This design was run with modified .lib files in place of the original ASAP7 PDK's. Gate delays, capacitances and power were changed (see the excerpt below), so these are not the results of the original ASAP7. The PDK's .lef, .gds and wire RC files are unchanged.

File: src/rtl/mac_pkg.sv
// Shared types and arithmetic helpers for the MAC lane array.
// sat_add: accumulator add with clamp/wrap; narrow: shift and fit to result width.
package mac_pkg;

    localparam int DEF_DATA_W   = 8;
    localparam int DEF_WEIGHT_W = 8;
    localparam int PROD_W       = DEF_DATA_W + DEF_WEIGHT_W;

    // val is the fitted value, sign/zero-extended to 64 bits
    typedef struct packed {
        logic [63:0] val;
        logic        ovf;
    } res_t;

    // Fit a 64-bit value into w bits: clamp when sat, else wrap.
    // ovf only reports when clamping is active.
    function automatic res_t fit(
        input logic [63:0] x,
        input int          w,
        input bit          sgn,
        input bit          sat
    );
        logic [63:0] maxv;
        logic [63:0] minv;
        logic [63:0] mask;
        logic [63:0] low;
        logic [63:0] wrapped;
        logic        hi;
        logic        lo;
        res_t        r;
        mask = (64'd1 << w) - 64'd1;
        if (sgn) begin
            maxv = (64'd1 << (w - 1)) - 64'd1;
            minv = ~maxv;
            hi   = $signed(x) > $signed(maxv);
            lo   = $signed(x) < $signed(minv);
        end else begin
            maxv = mask;
            minv = 64'd0;
            hi   = x > maxv;
            lo   = 1'b0;
        end
        low = x & mask;
        if (sgn && low[w-1])
            wrapped = low | ~mask;
        else
            wrapped = low;
        r.ovf = sat && (hi || lo);
        if (!sat)
            r.val = wrapped;
        else if (hi)
            r.val = maxv;
        else if (lo)
            r.val = minv;
        else
            r.val = x;
        return r;
    endfunction

    function automatic res_t sat_add(
        input logic [63:0] a,
        input logic [63:0] b,
        input int          w,
        input bit          sgn,
        input bit          sat
    );
        return fit(a + b, w, sgn, sat);
    endfunction

    // Operand is already extended, so >>> is correct for both modes
    function automatic res_t narrow(
        input logic [63:0] x,
        input int          shift,
        input int          w,
        input bit          sgn,
        input bit          sat
    );
        logic [63:0] s;
        s = $signed(x) >>> shift;
        return fit(s, w, sgn, sat);
    endfunction

endpackage

File: src/rtl/mac_lane.sv
// One MAC lane: S1 product register, accumulator, sticky saturation bit, result.
// Ports: clk, reset, stall, take, en, s1_valid, s1_last, data, weight -> out, sat_flag.
module mac_lane
    import mac_pkg::*;
#(
    parameter int DATA_W    = 8,
    parameter int WEIGHT_W  = 8,
    parameter int ACC_W     = 24,
    parameter int OUT_W     = 16,
    parameter int OUT_SHIFT = 0,
    parameter int SIGNED    = 1,
    parameter int SAT       = 1
) (
    input  logic                clk,
    input  logic                reset,
    input  logic                stall,
    input  logic                take,
    input  logic                en,
    input  logic                s1_valid,
    input  logic                s1_last,
    input  logic [DATA_W-1:0]   data,
    input  logic [WEIGHT_W-1:0] weight,
    output logic [OUT_W-1:0]    out,
    output logic                sat_flag
);

    localparam int PW = DATA_W + WEIGHT_W;

    logic [PW-1:0]    prod;
    logic [PW-1:0]    prod_d;
    logic [ACC_W-1:0] acc;
    logic             sticky;
    logic [63:0]      acc_x;
    logic [63:0]      prod_x;
    res_t             add_r;
    res_t             nar_r;

    always_comb begin
        prod_d = '0;
        acc_x  = '0;
        prod_x = '0;
        if (take && en) begin
            if (SIGNED != 0)
                prod_d = PW'($signed(data)) * PW'($signed(weight));
            else
                prod_d = PW'(data) * PW'(weight);
        end
        if (SIGNED != 0) begin
            acc_x  = 64'($signed(acc));
            prod_x = 64'($signed(prod));
        end else begin
            acc_x  = 64'(acc);
            prod_x = 64'(prod);
        end
        add_r = sat_add(acc_x, prod_x, ACC_W, SIGNED != 0, SAT != 0);
        nar_r = narrow(add_r.val, OUT_SHIFT, OUT_W, SIGNED != 0, SAT != 0);
    end

    always_ff @(posedge clk) begin
        if (reset) begin
            prod     <= '0;
            acc      <= '0;
            sticky   <= 1'b0;
            out      <= '0;
            sat_flag <= 1'b0;
        end else if (!stall) begin
            prod <= prod_d;
            if (s1_valid) begin
                if (s1_last) begin
                    acc      <= '0;
                    sticky   <= 1'b0;
                    out      <= nar_r.val[OUT_W-1:0];
                    sat_flag <= sticky | add_r.ovf | nar_r.ovf;
                end else begin
                    acc    <= add_r.val[ACC_W-1:0];
                    sticky <= sticky | add_r.ovf;
                end
            end
        end
    end

endmodule

File: src/rtl/mac_lane_array.sv
// N-lane multiply-accumulate array with valid/ready input and output handshakes.
// Ports: clk, reset, in_valid/in_ready/in_last, lane_en, datas, weights, out_valid/out_ready, outs, sat_flags.
module mac_lane_array
    import mac_pkg::*;
#(
    parameter int NUM_LANES = 8,
    parameter int DATA_W    = 8,
    parameter int WEIGHT_W  = 8,
    parameter int ACC_W     = 24,
    parameter int OUT_W     = 16,
    parameter int OUT_SHIFT = 0,
    parameter int SIGNED    = 1,
    parameter int SAT       = 1
) (
    input  logic                          clk,
    input  logic                          reset,
    input  logic                          in_valid,
    output logic                          in_ready,
    input  logic                          in_last,
    input  logic [NUM_LANES-1:0]          lane_en,
    input  logic [DATA_W*NUM_LANES-1:0]   datas,
    input  logic [WEIGHT_W*NUM_LANES-1:0] weights,
    output logic                          out_valid,
    input  logic                          out_ready,
    output logic [OUT_W*NUM_LANES-1:0]    outs,
    output logic [NUM_LANES-1:0]          sat_flags
);

    logic stall;
    logic take;
    logic s1_valid;
    logic s1_last;

    assign stall    = out_valid && !out_ready;
    assign in_ready = !stall;
    assign take     = in_valid && in_ready;

    // When not stalled, a pending result is either consumed or replaced,
    // so out_valid simply follows a completing last beat.
    always_ff @(posedge clk) begin
        if (reset) begin
            s1_valid  <= 1'b0;
            s1_last   <= 1'b0;
            out_valid <= 1'b0;
        end else if (!stall) begin
            s1_valid  <= take;
            s1_last   <= take && in_last;
            out_valid <= s1_valid && s1_last;
        end
    end

    for (genvar i = 0; i < NUM_LANES; i++) begin : g_lane
        mac_lane #(
            .DATA_W   (DATA_W),
            .WEIGHT_W (WEIGHT_W),
            .ACC_W    (ACC_W),
            .OUT_W    (OUT_W),
            .OUT_SHIFT(OUT_SHIFT),
            .SIGNED   (SIGNED),
            .SAT      (SAT)
        ) u_lane (
            .clk     (clk),
            .reset   (reset),
            .stall   (stall),
            .take    (take),
            .en      (lane_en[i]),
            .s1_valid(s1_valid),
            .s1_last (s1_last),
            .data    (datas[DATA_W*i +: DATA_W]),
            .weight  (weights[WEIGHT_W*i +: WEIGHT_W]),
            .out     (outs[OUT_W*i +: OUT_W]),
            .sat_flag(sat_flags[i])
        );
    end

endmodule

File: config.mk
export PLATFORM = asap7
export DESIGN_NAME = mac_lane_array
export DESIGN_NICKNAME = d
export VERILOG_FILES = /design/src/rtl/mac_pkg.sv /design/src/rtl/mac_lane.sv /design/src/rtl/mac_lane_array.sv
export SDC_FILE = /design/constraint.sdc
export NUM_CORES = 2
export LEC_CHECK = 0
export ABC_AREA = 0
export BUFFER_PORTS_ARGS = -buffer_cell BUFx2_ASAP7_75t_R
export CAP_MARGIN = 20
export CORE_UTILIZATION = 25
export CORNER = TC
export DETAILED_ROUTE_END_ITERATION = 8
export MAX_ROUTING_LAYER = M5
export PLACE_DENSITY = 0.53
export REMOVE_ABC_BUFFERS = 1
export SLEW_MARGIN = 20
export SYNTH_ARGS = -nofsm -noshare
export SYNTH_HDL_FRONTEND = slang
export SYNTH_HIERARCHICAL = 1
export SYNTH_MINIMUM_KEEP_SIZE = 0
export SYNTH_SLANG_ARGS = --single-unit
export TC_NLDM_LIB_FILES = /design/modified/asap7sc7p5t_AO_RVT_TT_nldm_211120.lib /design/modified/asap7sc7p5t_INVBUF_RVT_TT_nldm_220122.lib /design/modified/asap7sc7p5t_OA_RVT_TT_nldm_211120.lib /design/modified/asap7sc7p5t_SIMPLE_RVT_TT_nldm_211120.lib /design/modified/asap7sc7p5t_SEQ_RVT_TT_nldm_220123.lib
File: constraint.sdc
# times in ps, capacitances in fF
create_clock -name clk -period 572 [get_ports clk]
set_input_delay 114.4 -clock clk [delete_from_list [all_inputs] [get_ports clk]]
set_output_delay 114.4 -clock clk [all_outputs]
set_load 0.5 [all_outputs]
File: asap7_excerpts/config.mk
# Excerpt of asap7/config.mk
# A value set with ?= is a default, which the design's own settings replace.
export DONT_USE_CELLS          = *x1p*_ASAP7* *xp*_ASAP7*
export DONT_USE_CELLS          += SDF* ICG*
export PLACE_DENSITY ?= 0.60
export MIN_ROUTING_LAYER       ?= M2
export MIN_CLK_ROUTING_LAYER   ?= M4
export MAX_ROUTING_LAYER       ?= M7
File: asap7_excerpts/tech.lef
# Excerpt of asap7/lef/asap7_tech_1x_201209.lef
LAYER M2
  TYPE ROUTING ;
  DIRECTION HORIZONTAL ;
  WIDTH 0.018 ;
  PITCH 0.045 0.036 ;
END M2
LAYER M3
  TYPE ROUTING ;
  DIRECTION VERTICAL ;
  PITCH 0.036 ;
  WIDTH 0.018 ;
END M3
LAYER M4
  TYPE ROUTING ;
  DIRECTION HORIZONTAL ;
  PITCH 0.048 ;
  WIDTH 0.024 ;
END M4
LAYER M5
  TYPE ROUTING ;
  DIRECTION VERTICAL ;
  PITCH 0.048 ;
  WIDTH 0.024 ;
END M5
LAYER M6
  TYPE ROUTING ;
  DIRECTION HORIZONTAL ;
  PITCH 0.064 ;
  WIDTH 0.032 ;
END M6
LAYER M7
  TYPE ROUTING ;
  DIRECTION VERTICAL ;
  PITCH 0.064 ;
  WIDTH 0.032 ;
  TYPE ROUTING ;
  DIRECTION VERTICAL ;
END M7
# Excerpt of asap7/lef/asap7sc7p5t_28_R_1x_220121a.lef
SITE asap7sc7p5t
  CLASS CORE ;
  SIZE 0.054 BY 0.270 ;
END asap7sc7p5t
File: asap7_excerpts/setRC.tcl
# Excerpt of asap7/setRC.tcl
# Resistance in kohm and capacitance in fF, per um of wire. Final timing uses extracted values instead.
set_layer_rc -layer M2 -resistance 4.62311E-02 -capacitance 1.84542E-01
set_layer_rc -layer M3 -resistance 3.63251E-02 -capacitance 1.53955E-01
set_layer_rc -layer M4 -resistance 2.03083E-02 -capacitance 1.89434E-01
set_layer_rc -layer M5 -resistance 1.93005E-02 -capacitance 1.71593E-01
set_layer_rc -layer M6 -resistance 1.18619E-02 -capacitance 1.76146E-01
set_layer_rc -layer M7 -resistance 1.25311E-02 -capacitance 1.47030E-01
set_wire_rc -signal -resistance 3.23151E-02 -capacitance 1.73323E-01
set_wire_rc -clock -resistance 5.13971E-02 -capacitance 1.44549E-01
File: asap7_excerpts/modified/cells.lib
/* modified .lib: these are not the original PDK's values */
/* An excerpt, not the whole library; the values are the modified ones that the flow read. It holds,
   for a selection of cell families, the type with the most total area after synthesis. It also
   covers part of the worst setup path after synthesis. Delay tables are given for some arcs of that
   path, cut to the rows and columns near its slews and loads. Of an arc's conditions, only those
   that set its delay on the path are kept. The other tables are samples, cut to their first index
   points. Units and nominal conditions, the same in each file, are given once. Other cells,
   attributes and tables are omitted. */
/* /design/modified/asap7sc7p5t_AO_RVT_TT_nldm_211120.lib (modified) */
library (asap7sc7p5t_AO_RVT_TT_nldm_211120) {
  delay_model : table_lookup;
  capacitive_load_unit (1,ff);
  leakage_power_unit : "1pW";
  time_unit : "1ps";
  voltage_unit : "1V";
  nom_voltage : 0.7;
  lu_table_template (delay_template_7x7_x1) {
    variable_1 : input_net_transition;
    variable_2 : total_output_net_capacitance;
  }
  cell (AOI211x1_ASAP7_75t_R) {
    area : 0.17496;
    leakage_power () {
      value : 108.741;
    }
    pin (Y) {
      direction : output;
      function : "(!A1 * !B * !C) + (!A2 * !B * !C)";
      max_capacitance : 46.08;
      timing () {
        related_pin : "A1";
        timing_sense : negative_unate;
        timing_type : combinational;
        cell_rise (delay_template_7x7_x1) {
          index_1 ("5, 10");
          index_2 ("0.72, 1.44");
          values ( \
            "7.70536, 10.1392", \
            "8.4611, 10.9015" \
          );
        }
      }
    }
    pin (A1) {
      direction : input;
      capacitance : 0.780284;
    }
    pin (A2) {
      direction : input;
      capacitance : 0.859805;
    }
    pin (B) {
      direction : input;
      capacitance : 0.836638;
    }
    pin (C) {
      direction : input;
      capacitance : 0.91598;
    }
  }
}
/* /design/modified/asap7sc7p5t_INVBUF_RVT_TT_nldm_220122.lib (modified) */
library (asap7sc7p5t_INVBUF_RVT_TT_nldm_211120) {
  lu_table_template (delay_template_7x7_x1) {
    variable_1 : input_net_transition;
    variable_2 : total_output_net_capacitance;
  }
  cell (BUFx2_ASAP7_75t_R) {
    area : 0.0729;
    leakage_power () {
      value : 147.34;
    }
    pin (Y) {
      direction : output;
      function : "A";
      max_capacitance : 92.16;
      timing () {
        related_pin : "A";
        timing_sense : positive_unate;
        timing_type : combinational;
        cell_fall (delay_template_7x7_x1) {
          index_1 ("5, 10, 20");
          index_2 ("1.44, 2.88");
          values ( \
            "14.5905, 16.999", \
            "15.9219, 18.3475", \
            "18.8291, 21.1871" \
          );
        }
      }
    }
    pin (A) {
      direction : input;
      capacitance : 0.571679;
    }
  }
  cell (INVx1_ASAP7_75t_R) {
    area : 0.04374;
    leakage_power () {
      value : 40.4155;
    }
    pin (Y) {
      direction : output;
      function : "!A";
      max_capacitance : 46.08;
      timing () {
        related_pin : "A";
        timing_sense : negative_unate;
        timing_type : combinational;
        cell_rise (delay_template_7x7_x1) {
          index_1 ("5, 10, 20");
          index_2 ("0.72, 1.44");
          values ( \
            "5.11129, 7.28253", \
            "6.43753, 8.59577", \
            "8.57897, 11.2988" \
          );
        }
      }
    }
    pin (A) {
      direction : input;
      capacitance : 0.539337;
    }
  }
}
/* /design/modified/asap7sc7p5t_OA_RVT_TT_nldm_211120.lib (modified) */
library (asap7sc7p5t_OA_RVT_TT_nldm_211120) {
  lu_table_template (delay_template_7x7_x1) {
    variable_1 : input_net_transition;
    variable_2 : total_output_net_capacitance;
  }
  cell (OAI22x1_ASAP7_75t_R) {
    area : 0.1458;
    leakage_power () {
      value : 204.095;
    }
    pin (Y) {
      direction : output;
      function : "(!A1 * !A2) + (!B1 * !B2)";
      max_capacitance : 46.08;
      timing () {
        related_pin : "B2";
        timing_sense : negative_unate;
        timing_type : combinational;
        when : "(A1 * A2 * !B1)";
        cell_rise (delay_template_7x7_x1) {
          index_1 ("5, 10");
          index_2 ("0.72, 1.44");
          values ( \
            "9.1113, 11.2517", \
            "10.2239, 12.3863" \
          );
        }
      }
    }
    pin (A1) {
      direction : input;
      capacitance : 0.95254;
    }
    pin (A2) {
      direction : input;
      capacitance : 1.0753;
    }
    pin (B1) {
      direction : input;
      capacitance : 0.871086;
    }
    pin (B2) {
      direction : input;
      capacitance : 0.998393;
    }
  }
}
/* /design/modified/asap7sc7p5t_SIMPLE_RVT_TT_nldm_211120.lib (modified) */
library (asap7sc7p5t_SIMPLE_RVT_TT_nldm_211120) {
  lu_table_template (delay_template_7x7_x1) {
    variable_1 : input_net_transition;
    variable_2 : total_output_net_capacitance;
  }
  power_lut_template (power_template_7x7_x1) {
    variable_1 : input_transition_time;
    variable_2 : total_output_net_capacitance;
  }
  cell (AND2x2_ASAP7_75t_R) {
    area : 0.08748;
    leakage_power () {
      value : 106.348;
    }
    pin (Y) {
      direction : output;
      function : "(A * B)";
      max_capacitance : 92.16;
      internal_power () {
        related_pin : "B";
        rise_power (power_template_7x7_x1) {
          index_1 ("5, 10");
          index_2 ("1.44, 2.88, 5.76");
          values ( \
            "0.140078, 0.146419, 0.152913", \
            "0.137372, 0.143644, 0.150286" \
          );
        }
      }
    }
    pin (A) {
      direction : input;
      capacitance : 0.367328;
    }
    pin (B) {
      direction : input;
      capacitance : 0.400005;
    }
  }
  cell (AND3x1_ASAP7_75t_R) {
    area : 0.08748;
    pin (Y) {
      direction : output;
      function : "(A * B * C)";
      max_capacitance : 46.08;
      timing () {
        related_pin : "C";
        timing_sense : positive_unate;
        timing_type : combinational;
        cell_rise (delay_template_7x7_x1) {
          index_1 ("5, 10");
          index_2 ("0.72, 1.44, 2.88");
          values ( \
            "15.146, 17.5827, 21.7877", \
            "15.7849, 18.2174, 22.4171" \
          );
        }
      }
    }
    pin (A) {
      direction : input;
      capacitance : 0.448214;
    }
    pin (B) {
      direction : input;
      capacitance : 0.420291;
    }
    pin (C) {
      direction : input;
      capacitance : 0.41974;
    }
  }
  cell (FAx1_ASAP7_75t_R) {
    area : 0.20412;
    leakage_power () {
      value : 178.239;
    }
    pin (CON) {
      direction : output;
      function : "(!A * !B) + (!A * !CI) + (!B * !CI)";
      max_capacitance : 46.08;
      internal_power () {
        related_pin : "CI";
        when : "(!A * B)";
        rise_power (power_template_7x7_x1) {
          index_1 ("5, 10");
          index_2 ("0.72, 1.44, 2.88");
          values ( \
            "0.168527, 0.169182, 0.169802", \
            "0.167335, 0.167911, 0.168674" \
          );
        }
      }
    }
    pin (SN) {
      direction : output;
      function : "(A * B * !CI) + (A * !B * CI) + (!A * B * CI) + (!A * !B * !CI)";
      max_capacitance : 46.08;
      timing () {
        related_pin : "CI";
        timing_sense : non_unate;
        timing_type : combinational;
        cell_fall (delay_template_7x7_x1) {
          index_1 ("5, 10");
          index_2 ("0.72, 1.44, 2.88");
          values ( \
            "31.6006, 43.4265, 66.676", \
            "32.6988, 44.5634, 67.943" \
          );
        }
      }
    }
    pin (A) {
      direction : input;
      capacitance : 1.71734;
    }
    pin (B) {
      direction : input;
      capacitance : 1.87691;
    }
    pin (CI) {
      direction : input;
      capacitance : 1.40479;
    }
  }
  cell (MAJx2_ASAP7_75t_R) {
    area : 0.13122;
    pin (Y) {
      direction : output;
      function : "(A * B) + (A * C) + (B * C)";
      max_capacitance : 92.16;
      timing () {
        related_pin : "C";
        timing_sense : positive_unate;
        timing_type : combinational;
        when : "(!A * B)";
        cell_fall (delay_template_7x7_x1) {
          index_1 ("5, 10, 20");
          index_2 ("1.44, 2.88, 5.76");
          values ( \
            "23.3082, 26.3624, 31.3974", \
            "24.7056, 27.7635, 32.7977", \
            "27.1812, 30.2399, 35.2737" \
          );
        }
      }
    }
    pin (A) {
      direction : input;
      capacitance : 0.561761;
    }
    pin (B) {
      direction : input;
      capacitance : 1.06005;
    }
    pin (C) {
      direction : input;
      capacitance : 0.901469;
    }
  }
  cell (NAND2x1_ASAP7_75t_R) {
    area : 0.08748;
    leakage_power () {
      value : 77.5502;
    }
    pin (Y) {
      direction : output;
      function : "(!A) + (!B)";
      max_capacitance : 46.08;
      timing () {
        related_pin : "A";
        timing_sense : negative_unate;
        timing_type : combinational;
        cell_rise (delay_template_7x7_x1) {
          index_1 ("5, 10");
          index_2 ("0.72, 1.44");
          values ( \
            "6.53757, 8.40502", \
            "7.61827, 9.54702" \
          );
        }
      }
    }
    pin (A) {
      direction : input;
      capacitance : 0.772343;
    }
    pin (B) {
      direction : input;
      capacitance : 0.772458;
    }
  }
  cell (NOR2x1_ASAP7_75t_R) {
    area : 0.08748;
    leakage_power () {
      value : 57.444;
    }
    pin (Y) {
      direction : output;
      function : "(!A * !B)";
      max_capacitance : 46.08;
      timing () {
        related_pin : "A";
        timing_sense : negative_unate;
        timing_type : combinational;
        cell_rise (delay_template_7x7_x1) {
          index_1 ("5, 10");
          index_2 ("0.72, 1.44, 2.88");
          values ( \
            "4.93795, 6.43068, 9.37139", \
            "5.73794, 7.24246, 10.1984" \
          );
        }
      }
    }
    pin (A) {
      direction : input;
      capacitance : 1.05143;
    }
    pin (B) {
      direction : input;
      capacitance : 1.06804;
    }
  }
  cell (OR2x2_ASAP7_75t_R) {
    area : 0.08748;
    leakage_power () {
      value : 124.654;
    }
    pin (Y) {
      direction : output;
      function : "(A) + (B)";
      max_capacitance : 92.16;
    }
    pin (A) {
      direction : input;
      capacitance : 0.410441;
    }
    pin (B) {
      direction : input;
      capacitance : 0.421819;
    }
  }
  cell (OR3x1_ASAP7_75t_R) {
    area : 0.08748;
    pin (Y) {
      direction : output;
      function : "(A) + (B) + (C)";
      max_capacitance : 46.08;
      timing () {
        related_pin : "A";
        timing_sense : positive_unate;
        timing_type : combinational;
        cell_fall (delay_template_7x7_x1) {
          index_1 ("10, 20, 40");
          index_2 ("0.72, 1.44");
          values ( \
            "19.0178, 21.5707", \
            "21.0557, 23.6025", \
            "24.941, 27.5453" \
          );
        }
      }
    }
    pin (A) {
      direction : input;
      capacitance : 0.479122;
    }
    pin (B) {
      direction : input;
      capacitance : 0.44798;
    }
    pin (C) {
      direction : input;
      capacitance : 0.448212;
    }
  }
  cell (XNOR2x2_ASAP7_75t_R) {
    area : 0.16038;
    leakage_power () {
      value : 198.691;
    }
    pin (Y) {
      direction : output;
      function : "(A * B) + (!A * !B)";
      max_capacitance : 92.16;
    }
    pin (A) {
      direction : input;
      capacitance : 1.03101;
    }
    pin (B) {
      direction : input;
      capacitance : 0.996769;
    }
  }
  cell (XOR2x2_ASAP7_75t_R) {
    area : 0.16038;
    pin (Y) {
      direction : output;
      function : "(A * !B) + (!A * B)";
      max_capacitance : 92.16;
      timing () {
        related_pin : "B";
        timing_sense : negative_unate;
        timing_type : combinational;
        when : "A";
        cell_rise (delay_template_7x7_x1) {
          index_1 ("40, 80, 160");
          index_2 ("1.44, 2.88");
          values ( \
            "22.244, 24.2105", \
            "26.5208, 28.4527", \
            "32.6126, 34.5579" \
          );
        }
      }
    }
    pin (A) {
      direction : input;
      capacitance : 0.976087;
    }
    pin (B) {
      direction : input;
      capacitance : 1.03035;
    }
  }
}
/* /design/modified/asap7sc7p5t_SEQ_RVT_TT_nldm_220123.lib (modified) */
library (asap7sc7p5t_SEQ_RVT_TT_nldm_220123) {
  lu_table_template (delay_template_7x7) {
    variable_1 : input_net_transition;
    variable_2 : total_output_net_capacitance;
  }
  power_lut_template (passive_power_template_7x1) {
    variable_1 : input_transition_time;
  }
  cell (DFFHQNx1_ASAP7_75t_R) {
    area : 0.2916;
    leakage_power () {
      value : 174.6;
    }
    pin (QN) {
      direction : output;
      function : "IQN";
      max_capacitance : 46.08;
      timing () {
        related_pin : "CLK";
        timing_sense : non_unate;
        timing_type : rising_edge;
        cell_rise (delay_template_7x7) {
          index_1 ("5, 10");
          index_2 ("0.72, 1.44, 2.88");
          values ( \
            "28.6002, 31.5727, 36.4139", \
            "29.6529, 32.6287, 37.471" \
          );
        }
      }
    }
    pin (CLK) {
      direction : input;
      capacitance : 0.460494;
      internal_power () {
        when : "(!D * !QN)";
        fall_power (passive_power_template_7x1) {
          index_1 ("5, 10, 20");
          values ( \
            "0.780418, 0.775751, 0.767728" \
          );
        }
      }
    }
    pin (D) {
      direction : input;
      capacitance : 0.542057;
    }
    ff (IQN,IQNN) {
      clocked_on : "CLK";
      next_state : "!D";
    }
  }
}
The following results are with the modified .lib, not the original.
# [The excerpt's cells in the synthesized netlist]
[synth_cells_by_type] lib_cell="DFFHQNx1" n=467 area_um2=136.177
[synth_cells_by_type] lib_cell="FAx1" n=400 area_um2=81.648
[synth_cells_by_type] lib_cell="AND2x2" n=800 area_um2=69.984
[synth_cells_by_type] lib_cell="XNOR2x2" n=384 area_um2=61.586
[synth_cells_by_type] lib_cell="XOR2x2" n=265 area_um2=42.501
[synth_cells_by_type] lib_cell="INVx1" n=859 area_um2=37.573
[synth_cells_by_type] lib_cell="BUFx2" n=467 area_um2=34.044
[synth_cells_by_type] lib_cell="NAND2x1" n=370 area_um2=32.368
[synth_cells_by_type] lib_cell="AOI211x1" n=149 area_um2=26.069
[synth_cells_by_type] lib_cell="OAI22x1" n=167 area_um2=24.349
[synth_cells_by_type] lib_cell="NOR2x1" n=247 area_um2=21.608
[synth_cells_by_type] lib_cell="MAJx2" n=152 area_um2=19.945
[synth_cells_by_type] lib_cell="AND3x1" n=149 area_um2=13.035
[synth_cells_by_type] lib_cell="OR2x2" n=98 area_um2=8.573
[synth_cells_by_type] lib_cell="OR3x1" n=74 area_um2=6.474
[synth_cells_by_type] lib_cell="other types (27)" n=1701 area_um2=204.237
[synth_cells_by_type] lib_cell="all cells" n=6749 area_um2=820.169

# [Slew, load and delay along the worst setup path after synthesis]
# Ideal clock, no wire load.
[synth_path_start] path_kind="input to register" port_arrival_ps=114.4
[synth_path_arcs] lib_cell="BUFx2" pins="A -> Y" edge_in_out="rise -> rise" input_transition_ps=0.0 load_fF=4.44 arc_delay_ps=17.4
[synth_path_arcs] lib_cell="AND2x2" pins="B -> Y" edge_in_out="rise -> rise" input_transition_ps=18.4 load_fF=1.41 arc_delay_ps=15.3
[synth_path_arcs] lib_cell="AND3x1" pins="C -> Y" edge_in_out="rise -> rise" input_transition_ps=7.7 load_fF=0.57 arc_delay_ps=15.0
[synth_path_arcs] lib_cell="BUFx2" pins="A -> Y" edge_in_out="rise -> rise" input_transition_ps=7.6 load_fF=2.49 arc_delay_ps=16.2
[synth_path_arcs] lib_cell="FAx1" pins="A -> SN" edge_in_out="rise -> fall" input_transition_ps=11.9 load_fF=2.09 arc_delay_ps=56.5
[synth_path_arcs] lib_cell="XOR2x2" pins="B -> Y" edge_in_out="fall -> rise" input_transition_ps=42.2 load_fF=1.40 arc_delay_ps=22.4
[synth_path_arcs] lib_cell="FAx1" pins="CI -> SN" edge_in_out="rise -> fall" input_transition_ps=6.8 load_fF=1.22 arc_delay_ps=40.3
[synth_path_arcs] lib_cell="OR3x1" pins="A -> Y" edge_in_out="fall -> fall" input_transition_ps=29.7 load_fF=0.57 arc_delay_ps=22.4
[synth_path_arcs] lib_cell="BUFx2" pins="A -> Y" edge_in_out="fall -> fall" input_transition_ps=8.0 load_fF=1.88 arc_delay_ps=16.1
[synth_path_arcs] lib_cell="FAx1" pins="CI -> CON" edge_in_out="fall -> rise" input_transition_ps=8.8 load_fF=2.30 arc_delay_ps=27.8
[synth_path_arcs] lib_cell="FAx1" pins="CI -> CON" edge_in_out="rise -> fall" input_transition_ps=53.3 load_fF=2.04 arc_delay_ps=31.5
[synth_path_arcs] lib_cell="MAJx2" pins="B -> Y" edge_in_out="fall -> fall" input_transition_ps=39.4 load_fF=0.90 arc_delay_ps=32.4
[synth_path_arcs] lib_cell="MAJx2" pins="C -> Y" edge_in_out="fall -> fall" input_transition_ps=10.4 load_fF=1.93 arc_delay_ps=25.9
[synth_path_arcs] lib_cell="MAJx2" pins="C -> Y" edge_in_out="fall -> fall" input_transition_ps=12.7 load_fF=0.90 arc_delay_ps=24.2
[synth_path_arcs] lib_cell="MAJx2" pins="C -> Y" edge_in_out="fall -> fall" input_transition_ps=9.6 load_fF=1.93 arc_delay_ps=25.6
[synth_path_arcs] lib_cell="MAJx2" pins="C -> Y" edge_in_out="fall -> fall" input_transition_ps=12.6 load_fF=0.90 arc_delay_ps=24.2
[synth_path_arcs] lib_cell="MAJx2" pins="C -> Y" edge_in_out="fall -> fall" input_transition_ps=9.7 load_fF=2.03 arc_delay_ps=25.9
[synth_path_arcs] lib_cell="XOR2x2" pins="A -> Y" edge_in_out="fall -> fall" input_transition_ps=12.9 load_fF=0.98 arc_delay_ps=13.9
[synth_path_arcs] lib_cell="OAI22x1" pins="B2 -> Y" edge_in_out="fall -> rise" input_transition_ps=5.3 load_fF=0.40 arc_delay_ps=8.2
[synth_path_arcs] lib_cell="AND2x2" pins="B -> Y" edge_in_out="rise -> rise" input_transition_ps=13.9 load_fF=0.54 arc_delay_ps=13.0
[synth_capture] arrival_time_ps=588.6 required_time_ps=564.9 setup_slack_ps=-23.7

The following results are with the modified .lib, not the original.
==> metrics.txt <==
outcome completed; GRT Residual Overflow 0; Worst-Skew Late Latency roughly 78 ps; total negative slack 0 ps; Worst path max stage delay 89 ps; Residual DRC 0; fin util 26.4%; DRT Wirelength around 19 mm; min Tclk post-route about 550 ps; # rows 211; post-DP HPWL roughly 15 mm; TritonCTS Buffers 35; hold_buf cts 0; H-tree lvl count 2; post-synthesis average cell area around 0.12 µm²; routed vias 57,382; most common cell in the netlist INVx1; min-delay worst type reg -> reg; Setup Crit Path Kind reg -> reg; worst endpoint data arrival time 618 ps; static leakage 0.699 µW; Peak VDD IR between 3000 and 4000 µV; CTS tree built; die width 59.3 µm; Core Footprint ~0.0033 mm²; Place WS -19.3 ps; PortBufs between 200 and 300; ant diodes 0; Final Skew 9.01 ps; clock sink total 467; cts repair resizes 0; Synth Flop Type DFFHQNx1; nets@finish 7,322; Critical-path top delay cell FAx1; full die area 0.00351 mm²; CP Launch Type register; #FFs+latches synth 467; post-synth cell types 42; cells after synthesis about 6,700; clock buffer depth 3; ranking of synthesized cells by area DFFHQNx1, FAx1, AND2x2; All-Layer GR Usage under 10%; first-pass GRT wire length around 30 mm; post-route ant nets 0; Max Fclk 1.82 GHz; Initial Util 25.2%; WP data required 640 ps; sequential share of the synthesized area 16.6%; starting DRC count in detailed routing between 1,000 and 1,500; largest area contributor in the synthesized netlist DFFHQNx1; Die H 59.3 µm; Placer Congestion 0.632; Slew @ Worst Pin 222 ps; YS warnings 40; FFs w/ async S/R, synth 0%; Clock transition at path regs 14 ps; area share of the largest cell type after synthesis 16.6%; pin count of the biggest net entering global routing 49; period utilization 96.1%; number of global-route vias before repair 53,297; Final Max Tran Viols 0; via density per instance 7.71; Setup Buffers After CTS 0; Final Setup Violations 0; area delta synth->final 4.92%; Crit. End Element register; DR pass1 iterations 5; proportion of layout cells with a drive suffix above 1 a little over two fifths; min setup slack post-route roughly 22 ps; Slew Limit Headroom 30.6%; I/O Pins 279; Synth top cells by count INVx1, AND2x2, BUFx2, DFFHQNx1, FAx1; Total Power 6840 µW; Routed WL per cell 2.61 µm; Post-Syn Area around 800 µm²; RSZ-0062 raised after global routing false; total of max-cap violations 0; Hold Vio Cnt, Final 0; worst path cell trace OA211x2, OR5x1, AO21x1, OA211x2, OA22x2, OR4x1, AO21x1, OA21x2, FAx1, BUFx3, OR2x2, OA211x2, NAND3x1, AO211x2, OA21x2, NAND2x1, OR5x1, OA21x2, AO32x1; CTS root buffer BUFx16f; critical path peak fanout 16; pwr dens around 7900 mW/mm²
metrics by stage:
step / std cells / cell area, µm² / hold WS [ps]
6_report: 7441 / 861 / 37.0
5_1_grt: 7441 / 861 / 38.0
4_1_cts: 7441 / 861 / 37.2
3_5_place_dp: 7379 / 838 / 36.6
3_3_place_gp: 7379 / 838 / 36.3
2_1_floorplan: 6160 / 772 / 35.1
sequential cells by signal, summed over array words and instances, names as in the netlist:
register	flops
g_lane.u_lane/prod	128
g_lane.u_lane/acc	192
s1_valid	1
g_lane.u_lane/sat_flag	8
g_lane.u_lane/sticky	8
g_lane.u_lane/out	128
s1_last	1
out_valid	1
critical path: cells and delay by family (launching register included):
family | cells | cell delay [ps]
adders and majority gates | 1 | 89
and+or+nand+nor | 6 | 144
AOI/OAI and AO/OA | 11 | 235
buffers and inverters | 1 | 24
DFF | 1 | 41
cells in the final DEF, fill, tap and decap left out, types with 44 or more instances in the layout:
cell / synthesis / final
AO211x2: 67 / 67
AO22x1: 78 / 78
OR3x1: 74 / 74
AOI211x1: 149 / 149
AND4x1: 139 / 139
XOR2x2: 265 / 265
BUFx3: 64 / 295
INVx1: 859 / 860
OAI22x1: 167 / 167
NAND2x1: 370 / 370
AND2x2: 800 / 800
AO21x1: 282 / 282
OA21x2: 211 / 211
DFFHQNx1: 467 / 467
FAx1: 400 / 400
BUFx2: 467 / 277
OR4x1: 64 / 64
AOI22x1: 44 / 44
AND3x1: 149 / 149
XNOR2x2: 384 / 384
OAI21x1: 78 / 78
MAJx2: 152 / 152
AO32x1: 135 / 135
OA22x2: 90 / 90
OR2x2: 98 / 98
OA211x2: 84 / 84
NOR2x1: 247 / 247
AOI21x1: 93 / 93
layer usage:
metal  wire, µm  part of all wire (%)  GRT usage (%)
M7            0                     0              -
M6            0                     0              -
M5          383                   2.0          0.984
M4         1370                   7.1           1.26
M3         9440                    49           13.2
M2         8190                    42           16.2
final timing paths:
path	startpoint	cells past startpoint	slack [ps]	endpoint
max	g_lane[5].u_lane/acc[1]	19	22	g_lane[5].u_lane/out[2]
min	g_lane[5].u_lane/out[15]	2	37	g_lane[5].u_lane/out[15]
max reg2reg	g_lane[5].u_lane/acc[1]	19	22	g_lane[5].u_lane/out[2]
min reg2reg	g_lane[5].u_lane/out[15]	2	37	g_lane[5].u_lane/out[15]
final cells by class:
| class | count | area (µm²) |
|---|---|---|
| clock buffers | 43 | 17.9 |
| repair buffers | 584 | 47.7 |
| multi-input cells | 4833 | 598 |
| fillers | 14058 | 2400 |
| flip-flops and latches | 467 | 136 |
| inverters | 860 | 37.7 |
| clock inverters | 19 | 4.32 |
| well taps | 635 | 18.5 |
logic make-up (layout without fill, tap and decap cells):
logic type / after synthesis / after routing / share of synthesized area [%]
buf+inv: 1449 / 1506 / 10.5
compound gates: 1554 / 1554 / 24.5
flops: 467 / 467 / 16.6
xor+xnor: 665 / 665 / 13.0
simple gates: 2062 / 2062 / 23.0
fa+ha+maj: 552 / 552 / 12.4
power by group:
part	total [µW]	internal (µW)	switching (µW)	leakage (µW)
logic	3770	1980	1790	0.586
clock network	1290	840	451	0.0341
registers	1780	1590	191	0.0782
total	6840	4410	2430	0.699
Power figures use the tool's default switching activity.
